`src/rtl/ss_spreader.sv`:
```
// ss_spreader: spread-spectrum transmitter feeding the ss correlator.
// Buffers 32-bit data words in a small FIFO and spreads each bit, MSB first,
// with a programmable PN chip code into signed 12-bit chip samples. Each
// burst is framed by a 2-cycle sync pulse followed by 3 quiet cycles.
//
// Ports:
//   clk, reset         rising-edge clock, async active-low reset
//   din/addr/strobe    register write port (one write per strobe cycle)
//   dout               register read data, combinational on addr
//   data/push_data     word enqueue; dropped while full=1 (unless popping)
//   full               FIFO full
//   samp/push_samp     chip sample and its single-cycle valid
//   sync               burst start marker
//   busy               FSM active or FIFO non-empty
//
// Register map: 0 PN_CODE, 1 CODE_LEN, 2 AMP, 3 CTRL(bit0 ENABLE),
//               4 STATUS {state[9:8], count[7:0]} (RO), 5 WORDS_SENT (RO).
module ss_spreader #(
  parameter int FIFO_DEPTH = 4,
  parameter int SAMP_GAP   = 0
) (
  input  logic        clk,
  input  logic        reset,
  input  logic [31:0] din,
  input  logic [3:0]  addr,
  input  logic        strobe,
  output logic [31:0] dout,
  input  logic [31:0] data,
  input  logic        push_data,
  output logic        full,
  output logic [11:0] samp,
  output logic        push_samp,
  output logic        sync,
  output logic        busy
);

  localparam int AW = $clog2(FIFO_DEPTH);
  localparam int GW = (SAMP_GAP > 0) ? $clog2(SAMP_GAP + 1) : 1;

  typedef enum logic [1:0] {IDLE = 2'd0, SYNC = 2'd1, GAP = 2'd2, SEND = 2'd3} state_t;

  // Per-word configuration; snapshotted at word start so mid-word register
  // writes only affect the following word.
  typedef struct packed {
    logic [31:0] pn;
    logic [5:0]  len;
    logic [10:0] amp;
  } cfg_t;

  cfg_t        cfg, cur;
  logic        enable;
  logic [31:0] words_sent;

  logic [31:0] mem [FIFO_DEPTH];
  logic [AW-1:0] wr_ptr, rd_ptr;
  logic [AW:0]   count, cnt_nxt;

  state_t      state;
  logic [2:0]  tcnt;
  logic [31:0] word_sh;
  logic [4:0]  bit_cnt;
  logic [4:0]  cptr;      // chip index into PN, counts L-1 down to 0
  logic [GW-1:0] gcnt;

  logic fifo_ne, fifo_full, emit, word_end, cont, start, pop, push_ok, go_idle;
  logic chip, cur_bit;
  logic [5:0]  cur_len_m1, cfg_len_m1;
  logic [11:0] amp_pos, samp_val;

  // ---------------- control decode ----------------
  always_comb begin
    fifo_ne    = (count != '0);
    fifo_full  = (count == {1'b1, {AW{1'b0}}});
    emit       = (state == SEND) && (gcnt == '0);
    word_end   = emit && (bit_cnt == 5'd31) && (cptr == 5'd0);
    cont       = fifo_ne && enable;
    start      = (state == IDLE) && enable && fifo_ne;
    // Pop at burst start (end of GAP) or on a word's last sample when the
    // next word follows without a fresh sync.
    pop        = ((state == GAP) && (tcnt == 3'd0)) || (word_end && cont);
    push_ok    = push_data && (!fifo_full || pop);
    cnt_nxt    = count + {{AW{1'b0}}, push_ok} - {{AW{1'b0}}, pop};
    go_idle    = ((state == IDLE) && !start) || (word_end && !cont);
    cur_len_m1 = cur.len - 6'd1;
    cfg_len_m1 = cfg.len - 6'd1;
    cur_bit    = word_sh[31];
    chip       = cur.pn[cptr];
    amp_pos    = {1'b0, cur.amp};
    samp_val   = (cur_bit ^ chip) ? (12'd0 - amp_pos) : amp_pos;
  end

  // ---------------- register file ----------------
  always_ff @(posedge clk or negedge reset) begin
    if (!reset) begin
      cfg.pn  <= '0;
      cfg.len <= 6'd32;
      cfg.amp <= 11'h100;
      enable  <= 1'b0;
    end else if (strobe) begin
      case (addr)
        4'd0: cfg.pn  <= din;
        4'd1: cfg.len <= ((din[5:0] == 6'd0) || (din[5:0] > 6'd32)) ? 6'd32 : din[5:0];
        4'd2: cfg.amp <= din[10:0];
        4'd3: enable  <= din[0];
        default: ;
      endcase
    end
  end

  always_comb begin
    dout = '0;
    case (addr)
      4'd0: dout = cfg.pn;
      4'd1: dout = {26'd0, cfg.len};
      4'd2: dout = {21'd0, cfg.amp};
      4'd3: dout = {31'd0, enable};
      4'd4: dout = {22'd0, state, 8'(count)};
      4'd5: dout = words_sent;
      default: dout = '0;
    endcase
  end

  // ---------------- FIFO ----------------
  always_ff @(posedge clk) begin
    if (push_ok) mem[wr_ptr] <= data;
  end

  always_ff @(posedge clk or negedge reset) begin
    if (!reset) begin
      wr_ptr <= '0;
      rd_ptr <= '0;
      count  <= '0;
      full   <= 1'b0;
      busy   <= 1'b0;
    end else begin
      if (push_ok) wr_ptr <= wr_ptr + 1'b1;
      if (pop)     rd_ptr <= rd_ptr + 1'b1;
      count <= cnt_nxt;
      full  <= (cnt_nxt == {1'b1, {AW{1'b0}}});
      busy  <= !go_idle || (cnt_nxt != '0);
    end
  end

  // ---------------- burst FSM ----------------
  always_ff @(posedge clk or negedge reset) begin
    if (!reset) begin
      state      <= IDLE;
      tcnt       <= '0;
      cur        <= '0;
      word_sh    <= '0;
      bit_cnt    <= '0;
      cptr       <= '0;
      gcnt       <= '0;
      samp       <= '0;
      push_samp  <= 1'b0;
      sync       <= 1'b0;
      words_sent <= '0;
    end else begin
      push_samp <= 1'b0;
      case (state)
        IDLE: if (start) begin
          state <= SYNC;
          sync  <= 1'b1;
          tcnt  <= 3'd1;
        end
        SYNC: if (tcnt == 3'd0) begin
          state <= GAP;
          sync  <= 1'b0;
          tcnt  <= 3'd2;
        end else tcnt <= tcnt - 3'd1;
        GAP: if (tcnt == 3'd0) begin
          state <= SEND;
          gcnt  <= '0;
        end else tcnt <= tcnt - 3'd1;
        SEND: if (emit) begin
          push_samp <= 1'b1;
          samp      <= samp_val;
          gcnt      <= GW'(SAMP_GAP);
          if (word_end) begin
            words_sent <= words_sent + 32'd1;
            if (!cont) state <= IDLE;
          end else if (cptr == 5'd0) begin
            word_sh <= word_sh << 1;
            bit_cnt <= bit_cnt + 5'd1;
            cptr    <= cur_len_m1[4:0];
          end else begin
            cptr <= cptr - 5'd1;
          end
        end else begin
          gcnt <= gcnt - 1'b1;
        end
        default: state <= IDLE;
      endcase
      // Word load overrides the per-sample updates above on the pop edge.
      if (pop) begin
        word_sh <= mem[rd_ptr];
        cur     <= cfg;
        bit_cnt <= '0;
        cptr    <= cfg_len_m1[4:0];
      end
    end
  end

endmodule

```
`config.mk`:
```
export PLATFORM = asap7
export DESIGN_NAME = ss_spreader
export DESIGN_NICKNAME = d
export VERILOG_FILES = /design/src/rtl/ss_spreader.sv
export SDC_FILE = /design/constraint.sdc
export NUM_CORES = 1
export LEC_CHECK = 0
export BUFFER_PORTS_ARGS = -buffer_cell BUFx3_ASAP7_75t_R
export CAP_MARGIN = 30
export CORE_AREA = 1 1 28.5 23.3
export CORNER = BC
export DETAILED_ROUTE_END_ITERATION = 6
export DIE_AREA = 0 0 29.5 24.3
export PLACE_DENSITY = 0.54
export SLEW_MARGIN = 20
export SYNTH_ARGS = -nofsm -noshare
export SYNTH_HDL_FRONTEND = slang
export SYNTH_SLANG_ARGS = --single-unit
```
`constraint.sdc`:
```
# times in ps, capacitances in fF
create_clock -name clk -period 470 [get_ports clk]
set_input_delay 94 -clock clk [delete_from_list [all_inputs] [get_ports clk]]
set_output_delay 94 -clock clk [all_outputs]
set_load 5 [all_outputs]
```
==> results of run 1 <==
-- logic make-up after synthesis --
group / synth area share (%)
other: 0.0182
AOI/OAI and AO/OA: 23.3
adders and majority gates: 0.0851
buffers and inverters: 6.08
and+or+nand+nor: 20.4
DFF: 47.2
xor gates and xnor gates: 2.87
-- cell type report --
class / instances / area [um2]
clock buffer: 25 / 6.52
clock inverter: 9 / 1.06
fill: 3139 / 340
inverter: 126 / 5.51
multi-input combinational: 1112 / 112
sequential: 328 / 113
tap: 206 / 6.01
tie: 200 / 8.75
timing repair buffer: 151 / 13.8
-- path summary, 6_finish.rpt --
| path | to | slack [ps] | cells after the start |
|---|---|---|---|
| max reg2reg | busy | 88 | 11 |
| min in group asynchronous | cfg[38] | 36 | 1 |
| min reg2reg | cur[14] | 39 | 1 |
| max | busy | 88 | 11 |
| min | cfg[36] | 33 | 2 |
| max in group asynchronous | cur[17] | 307 | 2 |
-- power breakdown --
group | switching (mW) | internal (mW)
combinational | 1.23 | 1.28
sequential | 0.395 | 1.69
clock | 0.392 | 0.401
-- registers in the layout, indices dropped and copies added (netlist names), 3 cells and up --
register / cells
mem: 128
cfg: 49
cur: 37
word_sh: 32
words_sent: 32
samp: 12
amp_pos: 11
bit_cnt: 5
cptr: 5
count: 3
tcnt: 3
-- metal layers --
layer	share of wire, %	vias to the layer above	GRT usage [%]
M1	-	6055	-
M2	45	9171	23.2
M3	44	777	15.8
M4	7.5	109	1.77
M5	2.5	0	1.43
M6	0	0	0
M7	0	-	0
-- metrics by stage --
step | total power [mW] | cells
floorplan | 4.32 | 1887
global placement | 4.60 | 2121
detailed placement | 4.61 | 2121
CTS | 5.40 | 2155
global route | 5.58 | 2157
finish | 5.38 | 2157
-- synth_stat cells, types with 3 or more instances --
library cell / instances
OR5x1: 11
NOR2x1: 145
OR2x2: 41
OAI21x1: 42
OA222x2: 9
AND5x1: 3
INVx1: 126
AND2x2: 29
AND4x1: 4
AO221x1: 4
OA211x2: 79
XOR2x2: 29
OR4x1: 33
OAI22x1: 22
BUFx3: 8
XNOR2x2: 14
OR3x1: 37
OA22x2: 6
NAND2x1: 146
OA21x2: 89
AND3x1: 81
AO21x1: 211
AOI21x1: 52
OR3x2: 3
BUFx2: 111
NAND3x1: 3
DFFHQNx1: 128
DFFASRHQNx1: 200
-- critical path: stages (launching register included) --
cell         delay [ps]
DFFASRHQNx1          72
OR2x2                27
BUFx3                30
OR5x1                49
AND2x2               32
NOR2x1               21
NOR2x1               16
OR2x2                21
FAx1                 17
XNOR2x2              26
XNOR2x2              27
OR5x1                32
==> run_results.csv, run 1 <==
group,metric,value,unit
floorplanning,num_rows,82,
timing,rsz0062_at_grt,"no",
timing,hold_slack,33.1,ps
timing,timing.final.hold_violations,0,
placed_design,hpwl,3.46,mm
synthesis,yosys_register_bits,328,
drt,firstDrtPassIters,4,
placed_design,io_buffer_count,119,
finish,area_growth,11.4,%
clock_network,ctsLongestPathBuffers,3,
floorplanning,die_area,717,um2
grt,grt_pass1_wl,7.96,mm
clock_network,hold_buffers,0,
setup_path,worstReg2RegStart,"state[0]",
clock_network,cts-root-buf,"BUFx8",
timing,finalCriticalPeriod,382,ps
synthesis,synth.distinct_cells,42,
synthesis,ys.flop_type,"DFFASRHQNx1",
finish,antenna_cells,0,
finish,stdcell_area,267,um2
clock_network,cts_setup_buffers,0,
clock_network,cts_sinks,328,
timing,setup_viol,0,
synthesis,async_reset_ff_share,61.0,%
synthesis,netlist_area,240,um2
drt,drtAntennaViolNets,0,
clock_network,tritoncts,"built",
clock_network,htree_num_levels,1,
synthesis,avgSynthCellArea,0.142,um2
floorplanning,die_w,29.5,um
grt,grt_max_degree,95,
synthesis,ys_seq_area_share,47.2,%
timing,slew_headroom,43.2,%
finish,layout-drive-gt1-share,25.6,%
timing,tns,0,ps
placed_design,dpl-instance-area,259,um2
floorplanning,die_h,24.3,um
timing,skew,10.2,ps
grt,grt_overflow,0,
drt,wl,5.17,mm
timing,layout_setup_ws,88.3,ps
placed_design,globalplace.congestion,0.558,
clock_network,clk_pin_slew,21,ps
setup_path,worstPathArrival,445,ps
grt,first_global_vias,14483,
drt,num_vias,16112,
run,cap_violations,0,
timing,fmax,2.62,GHz
min_path,hold_path_class,"in2reg",
floorplanning,coreArea,607,um2
drt,route.detailed.wl_per_inst,2.39,um
setup_path,start_kind,"register",
grt,globalRouteTotalUtil,8.58,%
drt,wl_m2,2.35,mm
floorplanning,pin_count,120,
clock_network,cts_buffers,19,
timing,worst_pin_slew,182,ps
timing,slew_viol_final,0,
drt,viasPerCell,7.47,
setup_path,cp-end-kind,"register",
synthesis,yosysWarnings,1,
clock_network,insertion_delay,73,ps
outcome,status,"finished, final reports clean",
drt,dr_wl_m3,2.30,mm
timing,fin_crit_sh,81.2,%
min_path,hold_path_startpoint,"din[19]",
finish,final_common_cell,"AO21x1",
finish,layout_common_cells,"211 x AO21x1, 200 x DFFASRHQNx1, 200 x TIEHIx1, 145 x NAND2x1, 144 x NOR2x1",
floorplanning,start_util,39.5,%
setup_path,critical_path_required,533,ps
synthesis,yosysTopAreaCell,"DFFASRHQNx1",
synthesis,synth_top_area_share,31.6,%
power,p_per_area,20100,mW/mm2
drt,wl_m4,389,um
drt,drc,0,
synthesis,synth.area.top_cells,"DFFASRHQNx1 32%, DFFHQNx1 16%, AO21x1 7.7%",
drt,drtIter0Drc,422,
synthesis,netlist_instances,1688,
setup_path,worstSetupStartpoint,"state[0]",
finish,nNetsFinal,2011,
finish,utilization,44.0,%
power,leakagePower,143,nW
power,ir_drop,0.00741,V
setup_path,criticalPathCategory,"reg2reg",
placed_design,dpl_worst_slack,88.3,ps
clock_network,postCtsResizedCells,0,
setup_path,worst-path-max-fanout,36,
Note: power is estimated with default switching activity, not from simulation.
==> run 2, diff against run 1 <==
ABC_AREA = 1   (was unset)
CORE_AREA = 1 1 28.7 23.4   (was 1 1 28.5 23.3)
DIE_AREA = 0 0 29.7 24.4   (was 0 0 29.5 24.3)
clock period = 360 ps   (was 470 ps; I/O delays follow)
==> run 2 against run 1 <==
Via count about the same. Count of clock-buffer cells in the layout fell by 2. Non-clock buffer count increased by 12. Largest cell class unchanged. Largest power group unchanged.
==> run_results.csv, run 2 <==
group,metric,value,unit
floorplanning,pin_count,120,
floorplanning,coreArea,612,um2
clock_network,postCtsResizedCells,0,
synthesis,ys_seq_area_share,46.5,%
finish,largestRegisters,"mem: 128 flops, cfg: 49 flops, cur: 37 flops",
floorplanning,start_util,39.7,%
floorplanning,num_rows,82,
synthesis,synth.distinct_cells,40,
placed_design,dpl_worst_slack,45.2,ps
synthesis,avgSynthCellArea,0.139,um2
setup_path,worstReg2RegStart,"state[0]",
synthesis,yosysWarnings,1,
setup_path,reg2reg_slack,23,ps
drt,firstDrtPassIters,4,
setup_path,reg2reg_depth,11,
setup_path,crit_chain,"INVx1, NOR2x1, NAND2x1, OAI21x1, BUFx6f, NOR2x1, NOR2x1, NAND2x1, NOR2x1, XOR2x2, AOI21x1",
power,p_per_area,24000,mW/mm2
clock_network,cts_sinks,328,
clock_network,cts-root-buf,"BUFx8",
synthesis,yosysTopAreaCell,"DFFASRHQNx1",
clock_network,clk_pin_slew,16,ps
min_path,min_to,"cfg[40]",
clock_network,ctsLongestPathBuffers,3,
setup_path,worstPathArrival,386,ps
floorplanning,die_area,725,um2
min_path,min_path_cells,2,
clock_network,htree_num_levels,1,
timing,setup_viol,0,
setup_path,cpMostUsedCell,"NOR2x1",
synthesis,synth_top_area_share,31.2,%
synthesis,yosys_register_bits,328,
finish,top_register,"mem",
finish,largest_reg_flops,128,
placed_design,hpwl,3.88,mm
clock_network,insertion_delay,72,ps
synthesis,yosysMostFrequentCell,"NAND2x1",
timing,fmax,2.97,GHz
placed_design,globalplace.congestion,0.572,
timing,worst_pin_slew,215,ps
timing,finalCriticalPeriod,337,ps
synthesis,ys.flop_type,"DFFASRHQNx1",
drt,viasPerCell,7.16,
timing,skew,9.43,ps
timing,fin_crit_sh,93.6,%
power,leakagePower,139,nW
clock_network,cts_setup_buffers,0,
finish,antenna_cells,0,
setup_path,rr_endpoint,"cptr[3]",
drt,route.detailed.wl_per_inst,2.36,um
setup_path,start_kind,"register",
clock_network,cts_buffers,19,
placed_design,io_buffer_count,119,
drt,num_vias,16110,
floorplanning,die_h,24.4,um
timing,slew_headroom,32.9,%
timing,timing.final.hold_violations,0,
finish,nNetsFinal,2104,
finish,final_common_cell,"NAND2x1",
floorplanning,die_w,29.7,um
drt,drtIter0Drc,465,
timing,tns,0,ps
synthesis,netlist_instances,1748,
finish,nFillCells,3127,
setup_path,critical_path_required,409,ps
grt,first_global_vias,13890,
power,ir_drop,0.00748,V
drt,drtAntennaViolNets,0,
setup_path,max_stage_delay,60,ps
synthesis,netlist_area,243,um2
synthesis,async_reset_ff_share,61.0,%
setup_path,crit_slowest_cell,"DFFASRHQNx1",
synthesis,synth.area.top_cells,"DFFASRHQNx1 31%, DFFHQNx1 15%, NAND2x1 8.5%",
timing,slew_viol_final,0,
finish,area_growth,11.8,%
run,cap_violations,0,
setup_path,criticalPathCategory,"reg2reg",
grt,grt_max_degree,83,
min_path,hold_path_startpoint,"din[23]",
min_path,hold_path_class,"in2reg",
finish,layout_common_cells,"237 x NAND2x1, 200 x DFFASRHQNx1, 200 x TIEHIx1, 198 x INVx1, 197 x NOR2x1",
setup_path,worst-path-max-fanout,66,
drt,drc,0,
grt,grt_pass1_wl,7.96,mm
finish,layout-drive-gt1-share,20.6,%
drt,wl,5.30,mm
timing,layout_setup_ws,23.1,ps
outcome,status,"finished, final reports clean",
synthesis,synth_commonest_cells,"237 x NAND2x1, 201 x INVx1, 200 x DFFASRHQNx1, 197 x NOR2x1, 170 x AO21x1",
clock_network,tritoncts,"built",
clock_network,hold_buffers,0,
grt,grt_overflow,0,
timing,rsz0062_at_grt,"no",
grt,globalRouteTotalUtil,8.61,%
setup_path,cp-end-kind,"register",
-- run 2: cell types whose count changed after synthesis, sizes merged, moves of 36 or more --
cell   change
NAND2     +92
INV       +78
OA211     -78
NOR2      +58
AO32      +42
OR3       -39
AND2      +38
AO221     +37
OR2       -37
AND3      -36
-- run 2: power by group --
group	internal, mW	switching, mW	total, mW
sequential	2.14	0.415	2.56
clock	0.496	0.508	1.00
combinational	1.37	1.60	2.97
total	4.01	2.52	6.53
-- run 2: cell families (layout without fill, tap and decap cells) --
| group | after synthesis | after routing | share of synthesized area (%) |
|---|---|---|---|
| AO/OA/AOI/OAI | 478 | 478 | 21.2 |
| XOR/XNOR | 42 | 42 | 2.77 |
| adder cells (fa/ha/maj) | 1 | 1 | 0.0840 |
| buffers and inverters | 304 | 400 | 7.30 |
| flip-flops | 328 | 328 | 46.5 |
| other | 1 | 200 | 0.0180 |
| AND/OR/NAND/NOR | 594 | 594 | 22.1 |
-- run 2: final cells by class --
class	count	area (um2)	share of cell area, %
timing repair buffer	163	15.1	5.57
inverter	204	9.03	3.32
tie	200	8.75	3.22
multi-input combinational	1115	112	41.3
tap	206	6.01	2.21
clock inverter	10	1.28	0.472
sequential	328	113	41.6
clock buffer	23	6.15	2.26
-- run 2: worst max path at each step --
stage	startpoint	end	slack [ps]	depth (start not counted)
final	state[0]	cptr[3]	23	11
after global routing	state[0]	cptr[3]	16	11
after CTS	state[0]	cptr[3]	37	11
after detailed placement	state[0]	busy	45	14
after global placement	state[0]	busy	48	14
after floorplan	cptr[0]	busy	55	14
-- run 2: worst max-delay path: cells and delay by family (launching register included) --
kind	cells	cell delay, ps
AND/OR/NAND/NOR	6	122
buffers and inverters	2	49
AO/OA/AOI/OAI	2	33
flip-flops	1	60
XOR/XNOR	1	25
-- run 2: layer usage --
metal	track usage (%)	up-vias	part of all wire, %	routed length, um
M7	0	-	0	0
M6	0	0	0	0
M2	24.5	9088	48	2540
M5	1.49	0	2.9	152
M1	-	6088	-	-
M4	2.08	128	8.4	447
M3	14.5	806	41	2160
-- run 2: through the flow --
stage | area [um2] | instances | utilization [%] | hold slack (ps) | power [mW]
finish | 272 | 2249 | 44.4 | 12.3 | 6.53
global route | 272 | 2249 | 44.4 | 9.21 | 6.77
detailed placement | 264 | 2216 | 43.2 | 37.1 | 5.56
global placement | 264 | 2216 | 43.2 | 37.3 | 5.55
floorplan | 252 | 1947 | - | 35.6 | 5.21
CTS | 272 | 2249 | 44.4 | 7.87 | 6.56
==> run 3, diff against run 2 <==
RECOVER_POWER = 25   (was unset)
==> run 3 against run 2 <==
The run now ends with slew limit unresolved. Critical path depth unchanged. Flip-flop and latch count unchanged. Design area about the same. Count of clock-buffer cells in the layout is the same. Worst hold slack worse by 0.25 ps. Die area did not move. Combinational power about the same. Routed wire length is 0.13% lower. Clock skew grew 0.13 ps. Non-clock buffer count unchanged. First-iteration DRC count increased by 3.4%. Critical path type unchanged.
==> run_results.csv, run 3 (synthesis results as in run 2) <==
group,metric,value,unit
floorplanning,start_util,39.7,%
grt,globalRouteTotalUtil,8.61,%
outcome,violations,"slew limit",
drt,wl_m2,2.53,mm
clock_network,tritoncts,"built",
finish,area_growth,11.7,%
setup_path,worstPathArrival,388,ps
setup_path,start_kind,"register",
setup_path,cp-end-kind,"register",
finish,layout-drive-gt1-share,20.6,%
timing,slew_headroom,-5.04,%
power,p_total,6.53,mW
grt,first_global_vias,13890,
timing,skew,9.56,ps
clock_network,cts_buffers,19,
grt,grt_overflow,0,
timing,fin_crit_sh,94.1,%
drt,viasPerCell,7.16,
timing,worst_pin_slew,336,ps
floorplanning,pin_count,120,
clock_network,postCtsResizedCells,0,
run,cap_violations,0,
clock_network,hold_buffers,0,
floorplanning,coreArea,612,um2
placed_design,io_buffer_count,119,
drt,drtAntennaViolNets,0,
power,leakagePower,139,nW
drt,top_layer,"M5",
timing,rsz0062_at_grt,"no",
grt,grt_pass1_wl,7.96,mm
finish,layout_common_cells,"237 x NAND2x1, 200 x DFFASRHQNx1, 200 x TIEHIx1, 198 x INVx1, 197 x NOR2x1",
finish,largestRegisters,"mem: 128 flops, cfg: 49 flops, cur: 37 flops",
drt,wl,5.29,mm
clock_network,cts_setup_buffers,0,
drt,drc,0,
power,ir_drop,0.00747,V
power,p_per_area,24100,mW/mm2
drt,route.detailed.wl_per_inst,2.35,um
clock_network,clk_pin_slew,16,ps
timing,tns,0,ps
clock_network,cts-root-buf,"BUFx8",
clock_network,ctsLongestPathBuffers,3,
finish,nNetsFinal,2104,
finish,antenna_cells,0,
floorplanning,die_w,29.7,um
floorplanning,die_h,24.4,um
outcome,status,"finished with violations",
drt,num_vias,16111,
drt,wl_m4,441,um
setup_path,critical_path_required,409,ps
placed_design,hpwl,3.88,mm
timing,fmax,2.95,GHz
timing,setup_viol,0,
min_path,hold_path_class,"in2reg",
timing,hold_slack,12.1,ps
timing,timing.final.hold_violations,0,
timing,slew_viol_final,47,
finish,nFillCells,3130,
timing,finalCriticalPeriod,339,ps
floorplanning,die_area,725,um2
placed_design,globalplace.congestion,0.572,
floorplanning,num_rows,82,
setup_path,worst-path-max-fanout,66,
grt,grt_max_degree,83,
setup_path,criticalPathCategory,"reg2reg",
finish,final_common_cell,"NAND2x1",
finish,largest_reg_flops,128,
drt,drtIter0Drc,481,
drt,firstDrtPassIters,4,
clock_network,htree_num_levels,1,
drt,dr_wl_m3,2.17,mm
clock_network,cts_sinks,328,
finish,top_register,"mem",
clock_network,insertion_delay,72,ps
run 3: changes by cell type in the layout (fill, tap and decap cells not counted):
cell,before,now
BUFx2,2,7
BUFx3,147,145
BUFx6f,15,13
BUFx4,1,0
run 3: path summary, 6_finish.rpt:
kind / cells past startpoint / slack [ps] / start / end
worst max-delay path: 11 / 21 / state[0] / cptr[3]
worst min-delay path: 2 / 12 / din[23] / cfg[40]
worst max register to register: 11 / 21 / state[0] / cptr[3]
worst min register to register: 1 / 38 / cur[14] / cur[14]
max in group asynchronous: 2 / 142 / reset / cur[33]
min in group asynchronous: 1 / 57 / reset / cur[44]
run 3: report_power, final:
part / internal, mW / switching [mW]
sequential: 2.14 / 0.415
clock: 0.496 / 0.509
combinational: 1.37 / 1.60
run 3: through the flow:
| stage | setup WS (ps) | std cells | util (%) | area (um2) |
|---|---|---|---|---|
| after floorplan | 54.8 | 1947 | - | 252 |
| after global placement | 47.6 | 2216 | 43.2 | 264 |
| after detailed placement | 45.2 | 2216 | 43.2 | 264 |
| after CTS | 36.8 | 2249 | 44.4 | 272 |
| after global routing | 16.0 | 2249 | 44.4 | 272 |
| final | 21.4 | 2249 | 44.4 | 272 |
run 3: area by class of cell:
type | instances | area (um2) | share of cell area, %
Clock inverter | 10 | 1.28 | 0.472
Inverter | 204 | 9.03 | 3.32
Sequential cell | 328 | 113 | 41.7
Clock buffer | 23 | 6.15 | 2.27
Multi-Input combinational cell | 1115 | 112 | 41.3
Tap cell | 206 | 6.01 | 2.21
Timing Repair Buffer | 163 | 14.9 | 5.50
Tie cell | 200 | 8.75 | 3.22
run 3: routing by layer:
metal	track usage, %	vias up
M1	-	6088
M4	2.08	132
M6	0	0
M7	0	-
M3	14.5	807
M5	1.49	0
M2	24.5	9084
run 3: worst max-delay path: stages (launching register included):
cell and delay, ps:
DFFASRHQNx1 60, INVx1 19, NOR2x1 17, NAND2x1 24, OAI21x1 25, BUFx6f 29, NOR2x1 19, NOR2x1 18
NAND2x1 24, NOR2x1 20, XOR2x2 25, AOI21x1 8
